### src/rtl/result_frame_sequencer_if.sv
// Bundle between the measurement controller / UART TX side (master) and the
// frame sequencer (slave).
interface result_frame_sequencer_if #(
  parameter int CNT_W = 32
);
  // Handshakes: start is a one-cycle request taken only while busy is low;
  // tx_start is held with tx_data stable until tx_busy is seen high at a clock edge.
  logic             start;
  logic             busy;
  logic [1:0]       mode;
  logic [CNT_W-1:0] f_count;
  logic [CNT_W-1:0] t_count;
  logic [7:0]       tx_data;
  logic             tx_start;
  logic             tx_busy;
  logic             frame_done;

  modport master (
    output start, mode, f_count, t_count, tx_busy,
    input  busy, tx_data, tx_start, frame_done
  );

  modport slave (
    input  start, mode, f_count, t_count, tx_busy,
    output busy, tx_data, tx_start, frame_done
  );
endinterface

### src/rtl/result_frame_sequencer.sv
// Serialises one latched measurement result into a HEADER/mode/counts/XOR frame
// and feeds it byte by byte to the UART transmitter.
module result_frame_sequencer #(
  parameter logic [7:0] HEADER = 8'hA5,
  parameter int         CNT_W  = 32
) (
  input  logic                      clk,
  input  logic                      rst_n,
  result_frame_sequencer_if.slave   bus,
  output logic [2:0]                dbg_state
);

  localparam int NB        = CNT_W / 8;
  localparam int FRAME_MAX = 3 + 2 * NB;
  localparam int IDX_W     = $clog2(FRAME_MAX);

  typedef enum logic [2:0] {
    S_IDLE = 3'd0,
    S_SYNC = 3'd1,
    S_REQ  = 3'd2,
    S_WAIT = 3'd3,
    S_DONE = 3'd4
  } state_t;

  state_t           state_q, state_d;
  logic [1:0]       mode_q, mode_d;
  logic [CNT_W-1:0] f_q, f_d;
  logic [CNT_W-1:0] t_q, t_d;
  logic [IDX_W-1:0] idx_q, idx_d;
  logic [7:0]       csum_q, csum_d;
  logic             busy_q, busy_d;
  logic             tx_start_q, tx_start_d;
  logic [7:0]       tx_data_q, tx_data_d;
  logic             frame_done_q, frame_done_d;

  // Index of the checksum byte, i.e. the last byte of the frame.
  function automatic int last_idx(input logic [1:0] m);
    int nf;
    int nt;
    nf = m[1] ? NB : 0;
    nt = m[0] ? NB : 0;
    return 2 + nf + nt;
  endfunction

  // Byte at position idx; the checksum slot returns the running XOR, which
  // already covers every earlier byte by the time that slot is presented.
  function automatic logic [7:0] byte_at(
    input logic [IDX_W-1:0] idx,
    input logic [1:0]       m,
    input logic [CNT_W-1:0] f,
    input logic [CNT_W-1:0] t,
    input logic [7:0]       cs
  );
    int i;
    int nf;
    int nt;
    logic [7:0] b;
    i  = int'(idx);
    nf = m[1] ? NB : 0;
    nt = m[0] ? NB : 0;
    b  = cs;
    if (i == 0) begin
      b = HEADER;
    end else if (i == 1) begin
      b = {6'b0, m};
    end else if (i < 2 + nf) begin
      b = 8'(f >> (8 * (NB - 1 - (i - 2))));
    end else if (i < 2 + nf + nt) begin
      b = 8'(t >> (8 * (NB - 1 - (i - 2 - nf))));
    end
    return b;
  endfunction

  always_comb begin
    state_d      = state_q;
    mode_d       = mode_q;
    f_d          = f_q;
    t_d          = t_q;
    idx_d        = idx_q;
    csum_d       = csum_q;
    busy_d       = busy_q;
    tx_start_d   = tx_start_q;
    tx_data_d    = tx_data_q;
    frame_done_d = 1'b0;

    case (state_q)
      S_IDLE: begin
        if (bus.start) begin
          mode_d  = bus.mode;
          f_d     = bus.f_count;
          t_d     = bus.t_count;
          csum_d  = 8'h00;
          idx_d   = '0;
          busy_d  = 1'b1;
          state_d = S_SYNC;
        end
      end
      // A UART still busy from an earlier user must not be read as acceptance.
      S_SYNC: begin
        if (!bus.tx_busy) begin
          tx_data_d  = byte_at(idx_q, mode_q, f_q, t_q, csum_q);
          tx_start_d = 1'b1;
          state_d    = S_REQ;
        end
      end
      S_REQ: begin
        if (bus.tx_busy) begin
          csum_d     = csum_q ^ tx_data_q;
          tx_start_d = 1'b0;
          state_d    = S_WAIT;
        end
      end
      S_WAIT: begin
        if (!bus.tx_busy) begin
          if (int'(idx_q) != last_idx(mode_q)) begin
            idx_d      = idx_q + IDX_W'(1);
            tx_data_d  = byte_at(idx_d, mode_q, f_q, t_q, csum_q);
            tx_start_d = 1'b1;
            state_d    = S_REQ;
          end else begin
            state_d = S_DONE;
          end
        end
      end
      S_DONE: begin
        frame_done_d = 1'b1;
        busy_d       = 1'b0;
        state_d      = S_IDLE;
      end
      default: begin
        busy_d     = 1'b0;
        tx_start_d = 1'b0;
        state_d    = S_IDLE;
      end
    endcase
  end

  always_ff @(posedge clk or negedge rst_n) begin
    if (!rst_n) begin
      state_q      <= S_IDLE;
      mode_q       <= 2'b00;
      f_q          <= '0;
      t_q          <= '0;
      idx_q        <= '0;
      csum_q       <= 8'h00;
      busy_q       <= 1'b0;
      tx_start_q   <= 1'b0;
      tx_data_q    <= 8'h00;
      frame_done_q <= 1'b0;
    end else begin
      state_q      <= state_d;
      mode_q       <= mode_d;
      f_q          <= f_d;
      t_q          <= t_d;
      idx_q        <= idx_d;
      csum_q       <= csum_d;
      busy_q       <= busy_d;
      tx_start_q   <= tx_start_d;
      tx_data_q    <= tx_data_d;
      frame_done_q <= frame_done_d;
    end
  end

  assign bus.busy       = busy_q;
  assign bus.tx_start   = tx_start_q;
  assign bus.tx_data    = tx_data_q;
  assign bus.frame_done = frame_done_q;
  assign dbg_state      = state_q;

endmodule

### src/flat_wrapper.sv
// flat-port wrapper written by rule: the top's interface ports become plain ports
module result_frame_sequencer_flat 
#(
  parameter logic [7:0] HEADER = 8'hA5,
  parameter int         CNT_W  = 32
)
  (clk, rst_n, dbg_state, bus_start, bus_mode, bus_f_count, bus_t_count, bus_tx_busy, bus_busy, bus_tx_data, bus_tx_start, bus_frame_done);
  result_frame_sequencer_if #(.CNT_W(CNT_W)) bus_i ();
  input  logic clk;
  input  logic rst_n;
  output logic [2:0] dbg_state;
  input wire logic [$bits(bus_i.start)-1:0] bus_start;
  input wire logic [$bits(bus_i.mode)-1:0] bus_mode;
  input wire logic [$bits(bus_i.f_count)-1:0] bus_f_count;
  input wire logic [$bits(bus_i.t_count)-1:0] bus_t_count;
  input wire logic [$bits(bus_i.tx_busy)-1:0] bus_tx_busy;
  output wire logic [$bits(bus_i.busy)-1:0] bus_busy;
  output wire logic [$bits(bus_i.tx_data)-1:0] bus_tx_data;
  output wire logic [$bits(bus_i.tx_start)-1:0] bus_tx_start;
  output wire logic [$bits(bus_i.frame_done)-1:0] bus_frame_done;
  assign bus_i.start = bus_start;
  assign bus_i.mode = bus_mode;
  assign bus_i.f_count = bus_f_count;
  assign bus_i.t_count = bus_t_count;
  assign bus_i.tx_busy = bus_tx_busy;
  assign bus_busy = bus_i.busy;
  assign bus_tx_data = bus_i.tx_data;
  assign bus_tx_start = bus_i.tx_start;
  assign bus_frame_done = bus_i.frame_done;
  result_frame_sequencer #(.HEADER(HEADER), .CNT_W(CNT_W)) u_core (.clk(clk), .rst_n(rst_n), .bus(bus_i), .dbg_state(dbg_state));
endmodule
### config.mk
export PLATFORM = asap7
export DESIGN_NAME = result_frame_sequencer_flat
export DESIGN_NICKNAME = d
export VERILOG_FILES = /design/src/rtl/result_frame_sequencer_if.sv /design/src/rtl/result_frame_sequencer.sv /design/src/flat_wrapper.sv
export SDC_FILE = /design/constraint.sdc
export NUM_CORES = 1
export LEC_CHECK = 0
export BUFFER_PORTS_ARGS = -buffer_cell BUFx4_ASAP7_75t_R
export CORE_ASPECT_RATIO = 0.6
export CORE_MARGIN = 1
export CORE_UTILIZATION = 25
export CORNER = WC
export CTS_BUF_LIST = BUFx8_ASAP7_75t_R
export DETAILED_ROUTE_END_ITERATION = 10
export HOLD_SLACK_MARGIN = 3.0
export PLACE_DENSITY = 0.46
export RECOVER_POWER = 100
export SLEW_MARGIN = 25
export SYNTH_ARGS = -nofsm -noshare
export SYNTH_HDL_FRONTEND = slang
export SYNTH_SLANG_ARGS = --single-unit
### constraint.sdc
# times in ps, capacitances in fF
create_clock -name clk -period 950 [get_ports clk]
set_input_delay 47.5 -clock clk [delete_from_list [all_inputs] [get_ports clk]]
set_output_delay 47.5 -clock clk [all_outputs]
set_load 0.5 [all_outputs]
# == Yosys cells after proc, flatten, opt, wreduce, memory -nomap -nowiden ==
# Index checks and enable logic that the tools add are counted.
# W data, S select, Z words.
# word_totals
out_inout_bits,14
elab_cells,94
regBits,92
# op_classes
add_sub_neg,11
bitwise_logic,3
muxes,35
magnitude_cmp,4
shifts,4
n_eq_ne,12
n_reduce_logical,15
# op_table
op,count
$lt A5 B32 Y1,4
$shr A32 B32 Y8,4
$sub A3 B29 Y29 const A,4
$mux W8,13
$add A3 B32 Y32 const A,1
$add A32 B4 Y32,1
$ne A5 B32 Y1,1
$pmux W8 S2,2
$sub A29 B29 Y29,1
$sub A29 B4 Y29,1
$mux W3,7
$mux W4,3
$pmux W3 S4,1
$reduce_and A4 Y1,3
$sub A4 B2 Y5 const B,2
$eq A4 B2 Y1 const B,2
$logic_not A4 Y1,2
$ne A2 B2 Y1 const B,4
$pmux W4 S2,1
$xor A8 B8 Y8,1
$eq A3 B2 Y1 const B,2
$mux W1,6
$reduce_bool A2 Y1,3
$reduce_and A5 Y1,1
other kinds (12),14

# == Logic depth before layout (Yosys ltp) ==
# Gate-level depths: netlist (run 1).
# logic_depth
ltp_word,12
depth_mapped,9
ltp_nobuf,6

# == Worst setup path before layout (run 1) ==
# OpenSTA, ideal clock, no wires.
# synth_path
path_kind,reg2reg
start,register u_core.idx_q[2]
end,"register u_core.tx_data_q[0], in the netlist u_core.bus.tx_data[0]"
arrival_ps,398.9
path_buffers,2
setup_ps,35.0
period_less_slack_ps,433.9
setup_slack_ps,516.1
required_time_ps,915.0
path_stages_with_launch,9
cell_sequence,DFFASRHQNx1 > BUFx4f > OA21x2 > OA21x2 > OR3x1 > BUFx4f > OAI22x1 > OA211x2 > OA31x2
# synth_between
elab_chain_len,12
elab_cells_between_ends,36
# synth_lines
element,line,source
"start, declared",result_frame_sequencer.sv:29,"logic [IDX_W-1:0] idx_q, idx_d;"
"start signal, assigned",result_frame_sequencer.sv:155,idx_q <= idx_d;
$add A4 B1 Y4,result_frame_sequencer.sv:116,idx_d = idx_q + IDX_W'(1);
$sub A4 B2 Y5,"result_frame_sequencer.sv:67, result_frame_sequencer.sv:69",
$sub A29 B29 Y29,result_frame_sequencer.sv:69,b = 8'(t >> (8 * (NB - 1 - (i - 2 - nf))));
$sub A3 B29 Y29,result_frame_sequencer.sv:69,
$shr A32 B32 Y8,result_frame_sequencer.sv:69,
$mux W8,result_frame_sequencer.sv:68,end else if (i < 2 + nf + nt) begin
$mux W8,result_frame_sequencer.sv:66,end else if (i < 2 + nf) begin
$mux W8,result_frame_sequencer.sv:64,end else if (i == 1) begin
$mux W8,result_frame_sequencer.sv:62,if (i == 0) begin
$mux W8,result_frame_sequencer.sv:115,if (int'(idx_q) != last_idx(mode_q)) begin
$mux W8,result_frame_sequencer.sv:114,if (!bus.tx_busy) begin
$pmux W8 S2,result_frame_sequencer.sv:86,case (state_q)
"end signal, assigned",result_frame_sequencer.sv:159,tx_data_q <= tx_data_d;
"end, declared",result_frame_sequencer.sv:33,"logic [7:0] tx_data_q, tx_data_d;"
# Parallel ways exist; a longest one is shown, timed or not. The select of a mux whose other input is x is not followed.
# A chain may end at the register's enable or synchronous reset.

# == Worst setup path in the final report (run 1) ==
# layout_path
start,"register u_core.state_q[1], in the netlist u_core.dbg_state[1]"
end,register u_core.f_q[27]
# layout_between
elab_chain_len,2
# layout_lines
element,line,source
"start, declared",result_frame_sequencer.sv:25,"state_t state_q, state_d;"
"start signal, assigned",result_frame_sequencer.sv:151,state_q <= state_d;
$logic_not A3 Y1,result_frame_sequencer.sv:86,
$reduce_and A2 Y1 (no source line),--,
"end signal, assigned",result_frame_sequencer.sv:142,f_q <= '0;
"end signal, assigned",result_frame_sequencer.sv:153,f_q <= f_d;
"end, declared",result_frame_sequencer.sv:27,"logic [CNT_W-1:0] f_q, f_d;"
# No other way between the ends.

==> results of run 1 <==
registers in the layout, summed over array words and instances, names as in the netlist:
register,flops
u_core.bus.tx_data,8
u_core.mode_q,2
u_core.idx_q,4
u_core.csum_q,8
u_core.bus.tx_start,1
u_core.dbg_state,3
u_core.bus.frame_done,1
u_core.bus.busy,1
u_core.t_q,32
u_core.f_q,32
cells by family (layout without fill, tap and decap cells):
family	after synthesis	in the layout
other	1	92
buffers and inverters	112	233
AOI/OAI and AO/OA	219	219
and+or+nand+nor	188	188
DFF	92	92
xor gates and xnor gates	11	11
layout make-up:
class | count | share of cell area, %
Tap cell | 104 | 2.94
Inverter | 60 | 2.58
Clock buffer | 10 | 1.69
Multi-Input combinational cell | 418 | 40.2
Tie cell | 92 | 3.90
Timing Repair Buffer | 158 | 14.2
Sequential cell | 92 | 33.8
Clock inverter | 5 | 0.649
where the power goes:
part,switching (mW),total (mW),internal [mW]
Clock,0.0335,0.0639,0.0304
Sequential,0.0545,0.210,0.156
Combinational,0.162,0.357,0.195
Total,0.250,0.632,0.381
synthesized netlist by cell type (all sizes together):
master     instances
AO21             112
XOR2               2
AO22               1
OA22               6
OR2                8
OAI22             13
XNOR2              9
DFFASRHQN         92
NOR2              79
AO32               5
TIEHI              1
AND2              30
OR4                3
INV               60
AND3              10
OR3               14
AO221              2
AND4               1
OA31               1
OA21               9
BUF               52
NAND2             41
OR5                1
AOI21             29
NAND3              1
OAI21              2
OA211             38
AO31               1
critical path: cells and delay by family, from the launching register on:
kind                   cells  cell delay [ps]
DFF                        1              125
and+or+nand+nor            2              158
AOI/OAI and AO/OA          1               40
buffers and inverters      3              335
layer usage:
layer	global-route usage [%]	vias up	share of wire, %
M7	0	-	0
M3	9.06	290	38
M5	1.37	0	2.4
M2	17.4	3541	52
M1	-	2408	-
M4	2.41	57	7.3
M6	0	0	0
what timing repair did:
| action | 4_1_cts | 5_1_grt |
|---|---|---|
| endpoints found under the setup margin | 0 | 0 |
| setup buffers | 0 | 0 |
| hold endpoints to repair | 92 | 7 |
| hold buffers | 57 | 7 |
final timing paths:
| check | from | to | slack (ps) | cells after the start |
|---|---|---|---|---|
| min | bus_mode[0] | u_core.mode_q[0] | 7 | 2 |
| max | u_core.dbg_state[1] | u_core.f_q[27] | 258 | 6 |
| max in group asynchronous | rst_n | u_core.f_q[11] | 623 | 3 |
| min reg2reg | u_core.bus.busy | u_core.bus.busy | 101 | 2 |
| min in group asynchronous | rst_n | u_core.bus.tx_start | 33 | 2 |
| max reg2reg | u_core.dbg_state[1] | u_core.f_q[27] | 258 | 6 |
through the flow:
step / power, mW / hold slack [ps] / std cells / setup WS [ps]
finish: 0.632 / 7.34 / 939 / 258
global route: 0.660 / 3.21 / 939 / 219
CTS: 0.627 / 3.13 / 926 / 371
detailed placement: 0.559 / 82.2 / 854 / 373
global placement: 0.560 / 82.3 / 854 / 373
floorplan: 0.516 / 19.3 / 714 / 516
==> results.cfg, run 1 <==
[setup_path]
crit_chain = AND4x1, BUFx2, BUFx2, BUFx2, NOR2x1, AO21x1
startpoint_type = flip-flop
end_kind = flip-flop
worstPathArrival_ps = 766
cpMostUsedCell = BUFx2
crit_fanout = 34
crit_type = reg -> reg
slowest_delay_ps = 156
cp.required_ps = 1024
cp_slowest_cell = BUFx2

[yosys]
synthAdderAreaFrac_pct = 0
synth_xor_area_share_pct = 2.14
synth-compound-area-share_pct = 27.5
yosys_register_bits = 92
synth_top_area_share_pct = 41.5
synth_comb_area_leader = compound AO/OA/AOI/OAI gates
synthSimpleGateAreaFrac_pct = 20.0
synth_area_um2 = 84.0
ys_types = 39
ys.warnings.count = 1
ys_top_cells_by_area = DFFASRHQNx1 (42%), AO21x1 (11%), NOR2x1 (8.2%)
yosysSeqAreaShare_pct = 41.5
netlist_instances = 623
yosys.area.top_type = DFFASRHQNx1
postSynthAreaPerCell_um2 = 0.135

[floorplan]
core.rowCount = 52
die_area_um2 = 416
die_w_um = 25.7
die_y_um = 16.2
core-area_um2 = 331
io_pins = 84
start_util_pct = 25.3

[route]
wl_m3_um = 776
vias = 6296
postRouteAntennaNets = 0
first_pass_iters = 3
wl_m2_um = 1070
wl_um = 2050
wl_m4_um = 150
via_per_inst = 6.71
drc_errors = 0
wl_per_cell_um = 2.18
first_iter_violations = 221

[sta]
finalSetupTns_ps = 0
setup_viol = 0
fmax_mhz = 1450
rsz0062_at_grt = false
relSlewSlack_pct = -54.0
finalMaxSlewViolations = 124
skew_ps = 5.40
tightest_slew_ps = 493
fin_crit_sh_pct = 72.8
finalHoldViolations = 0
period_minus_slack_ps = 692

[cts]
cts_resized = 0
clock-sinks = 92
clk_path_buf_depth = 2
clk_latency_ps = 82
path_clk_slew_ps = 27
htreeDepth = 3
numCtsBuffers = 9
tritoncts = built
root_buffer = BUFx8

[global_route]
grt_start_max_net_pins = 84
grt_pass1_vias = 5537
grt_pass1_wl_um = 3120
overflow = 0
grt_usage_pct = 6.10

[run]
max-cap-violations = 0

[placed_design]
gp_congestion = 0.567
place_area_um2 = 95.3
dp_hpwl_um = 1510
port_buffers = 83

[power]
peakVddDrop_mv = 1.32
power_density_nw_per_um2 = 6120
leakage_nw = 966

[cells_and_area]
layout_common_cells = AO21x1 (106), DFFASRHQNx1 (92), TIEHIx1 (92)
fill_cells = 1636
antennaDiodeCount = 0
drive_gt1_share_pct = 34.0
final_common_cell = AO21x1
final_area_um2 = 103
fin_util_pct = 31.2
seq_area_um2 = 34.9
synthToLayoutAreaGrowth_pct = 23.0
multiInputGateArea_um2 = 41.6
nNetsFinal = 901

[run_status]
failed_checks = max-slew violations
status = finished, violations left

[hold_path]
hp-class = in -> reg
Note: power is estimated with default switching activity, not from simulation.
==> run 2: changes to the inputs <==
ABC_AREA = 1   (was unset)
PLACE_DENSITY = 0.47   (was 0.46)
clock period = 560 ps   (was 950 ps; I/O delays follow)
==> results.cfg, run 2 <==
[hold_path]
min_path_cells = 3
hp-class = in -> reg

[global_route]
grt_start_max_net_pins = 50
grt_pass1_wl_um = 3690
grt_pass1_vias = 6328
overflow = 0
grt_usage_pct = 6.70

[sta]
fmax_mhz = 1920
finalHoldViolations = 0
finalMaxSlewViolations = 0
rsz0062_at_grt = false
tightest_slew_ps = 314
finalSetupTns_ps = 0
relSlewSlack_pct = 1.81
period_minus_slack_ps = 521
skew_ps = 5.91
setup_viol = 0
fin_crit_sh_pct = 93.0
timing.final.ws_setup_ps = 38.9

[cts]
clock-sinks = 92
numCtsBuffers = 9
tritoncts = built
htreeDepth = 3
clk_path_buf_depth = 2
path_clk_slew_ps = 29
ctsHoldBuffers = 70
clk_latency_ps = 83
cts_resized = 0
root_buffer = BUFx8
cts_setup_buffers = 0

[yosys]
yosysMostFrequentCell = NOR2x1
synth_top_area_share_pct = 37.7
ys.flop_type = DFFASRHQNx1
synth_comb_area_leader = compound AO/OA/AOI/OAI gates
synth_area_um2 = 92.5
synth-compound-area-share_pct = 28.1
synthAdderAreaFrac_pct = 0
yosys.area.top_type = DFFASRHQNx1
synthTopCellsByCount = NOR2x1 (110), DFFASRHQNx1 (92), INVx1 (88), AO21x1 (86), NAND2x1 (62)
postSynthAreaPerCell_um2 = 0.132
ys_top_cells_by_area = DFFASRHQNx1 (38%), NOR2x1 (10%), AO21x1 (8.1%)
yosys_register_bits = 92
synthSimpleGateAreaFrac_pct = 23.8
yosysSeqAreaShare_pct = 37.7
async_flop_share_pct = 100
ys.warnings.count = 1
synth_xor_area_share_pct = 1.42
netlist_instances = 699
ys_types = 38

[floorplan]
die_w_um = 26.8
core-area_um2 = 361
start_util_pct = 25.6
core.rowCount = 54
io_pins = 84
die_area_um2 = 453
die_y_um = 16.9

[route]
first_iter_violations = 135
postRouteAntennaNets = 0
drc_errors = 0
via_per_inst = 6.82
wl_um = 2470
vias = 7194
wl_per_cell_um = 2.34
first_pass_iters = 3

[setup_path]
crit_family = simple AND/OR/NAND/NOR gates
worst-r2r-cell-count = 9
cpMostUsedCell = NOR2x1
crit_fanout = 10
path_depth = 9
startpoint_type = flip-flop
cp_slowest_cell = DFFASRHQNx1
end_kind = flip-flop
slowest_delay_ps = 124
worstPathArrival_ps = 571
crit_type = reg -> reg
crit_buf_inv = 1
cp.required_ps = 610
crit_chain = NOR2x1, NOR2x2, INVx2, NAND3x1, NOR2x1, NAND2x1, AND2x2, NAND2x2, OAI21x1

[cells_and_area]
final_common_cell = NOR2x1
reg.largest.list = u_core.f_q (32), u_core.t_q (32)
synthToLayoutAreaGrowth_pct = 22.8
drive_gt1_share_pct = 26.1
fin_util_pct = 31.4
multiInputGateArea_um2 = 49.3
antennaDiodeCount = 0
nNetsFinal = 1012
seq_area_um2 = 34.9
fill_cells = 1814
layout_common_cells = NOR2x1 (111), DFFASRHQNx1 (92), TIEHIx1 (92)

[placed_design]
port_buffers = 83
dp_hpwl_um = 1940
pre_cts_ws_ps = 47.1
gp_congestion = 0.579

[run_status]
status = completed

[power]
leakage_nw = 1050
power_density_nw_per_um2 = 10800
peakVddDrop_mv = 2.62

[run]
max-cap-violations = 0
run 2: path summary, 6_finish.rpt:
| path | start | endpoint | slack, ps |
|---|---|---|---|
| max | u_core.mode_q[0] | u_core.idx_q[1] | 39 |
| min | bus_f_count[7] | u_core.f_q[7] | 10 |
| max reg2reg | u_core.mode_q[0] | u_core.idx_q[1] | 39 |
| min reg2reg | u_core.bus.busy | u_core.bus.busy | 100 |
| max in group asynchronous | rst_n | u_core.t_q[0] | 294 |
| min in group asynchronous | rst_n | u_core.csum_q[1] | 42 |
run 2: power by group:
| group | switching [mW] | internal [mW] |
|---|---|---|
| logic | 0.473 | 0.318 |
| clock network | 0.0569 | 0.0466 |
| registers | 0.0692 | 0.259 |
run 2: metal layers:
layer	vias to the layer above	share of wire (%)	routed length, um	GRT usage, %
M1	2689	-	-	-
M2	4048	48	1200	18.5
M3	398	41	1010	10.8
M4	59	9.1	224	2.67
M5	0	1.5	38	1.03
M6	0	0	0	0
M7	-	0	0	0
run 2: cells by family (layout without fill, tap and decap cells):
kind of cell | after synthesis | in the layout
AND/OR/NAND/NOR | 233 | 233
AO/OA/AOI/OAI | 230 | 230
buffers and inverters | 135 | 292
flip-flops | 92 | 92
XOR/XNOR | 8 | 8
other | 1 | 92
run 2: worst register-to-register path: cells and delay by family, from the launching register on:
kind / cells / stage delay, ps
buf+inv: 1 / 21
compound gates: 1 / 27
flops: 1 / 124
simple gates: 7 / 317
run 2: final cells by class:
type                            instances  share of cell area (%)
Tie cell                               92                    3.54
Tap cell                              108                    2.77
Inverter                               99                    4.02
Timing Repair Buffer                  177                    13.6
Multi-Input combinational cell        471                    43.4
Clock buffer                            9                    1.39
Clock inverter                          7                   0.629
Sequential cell                        92                    30.7
run 2: through the flow:
step           instances  area (um^2)  power (mW)  hold WS, ps
6_report            1055          114        1.22         10.3
5_1_grt             1055          114        1.28         4.72
4_1_cts             1055          114        1.23         7.56
3_5_place_dp         969          107        1.12         71.6
3_3_place_gp         969          107        1.12         70.2
2_1_floorplan        790         96.5       0.996       -0.248
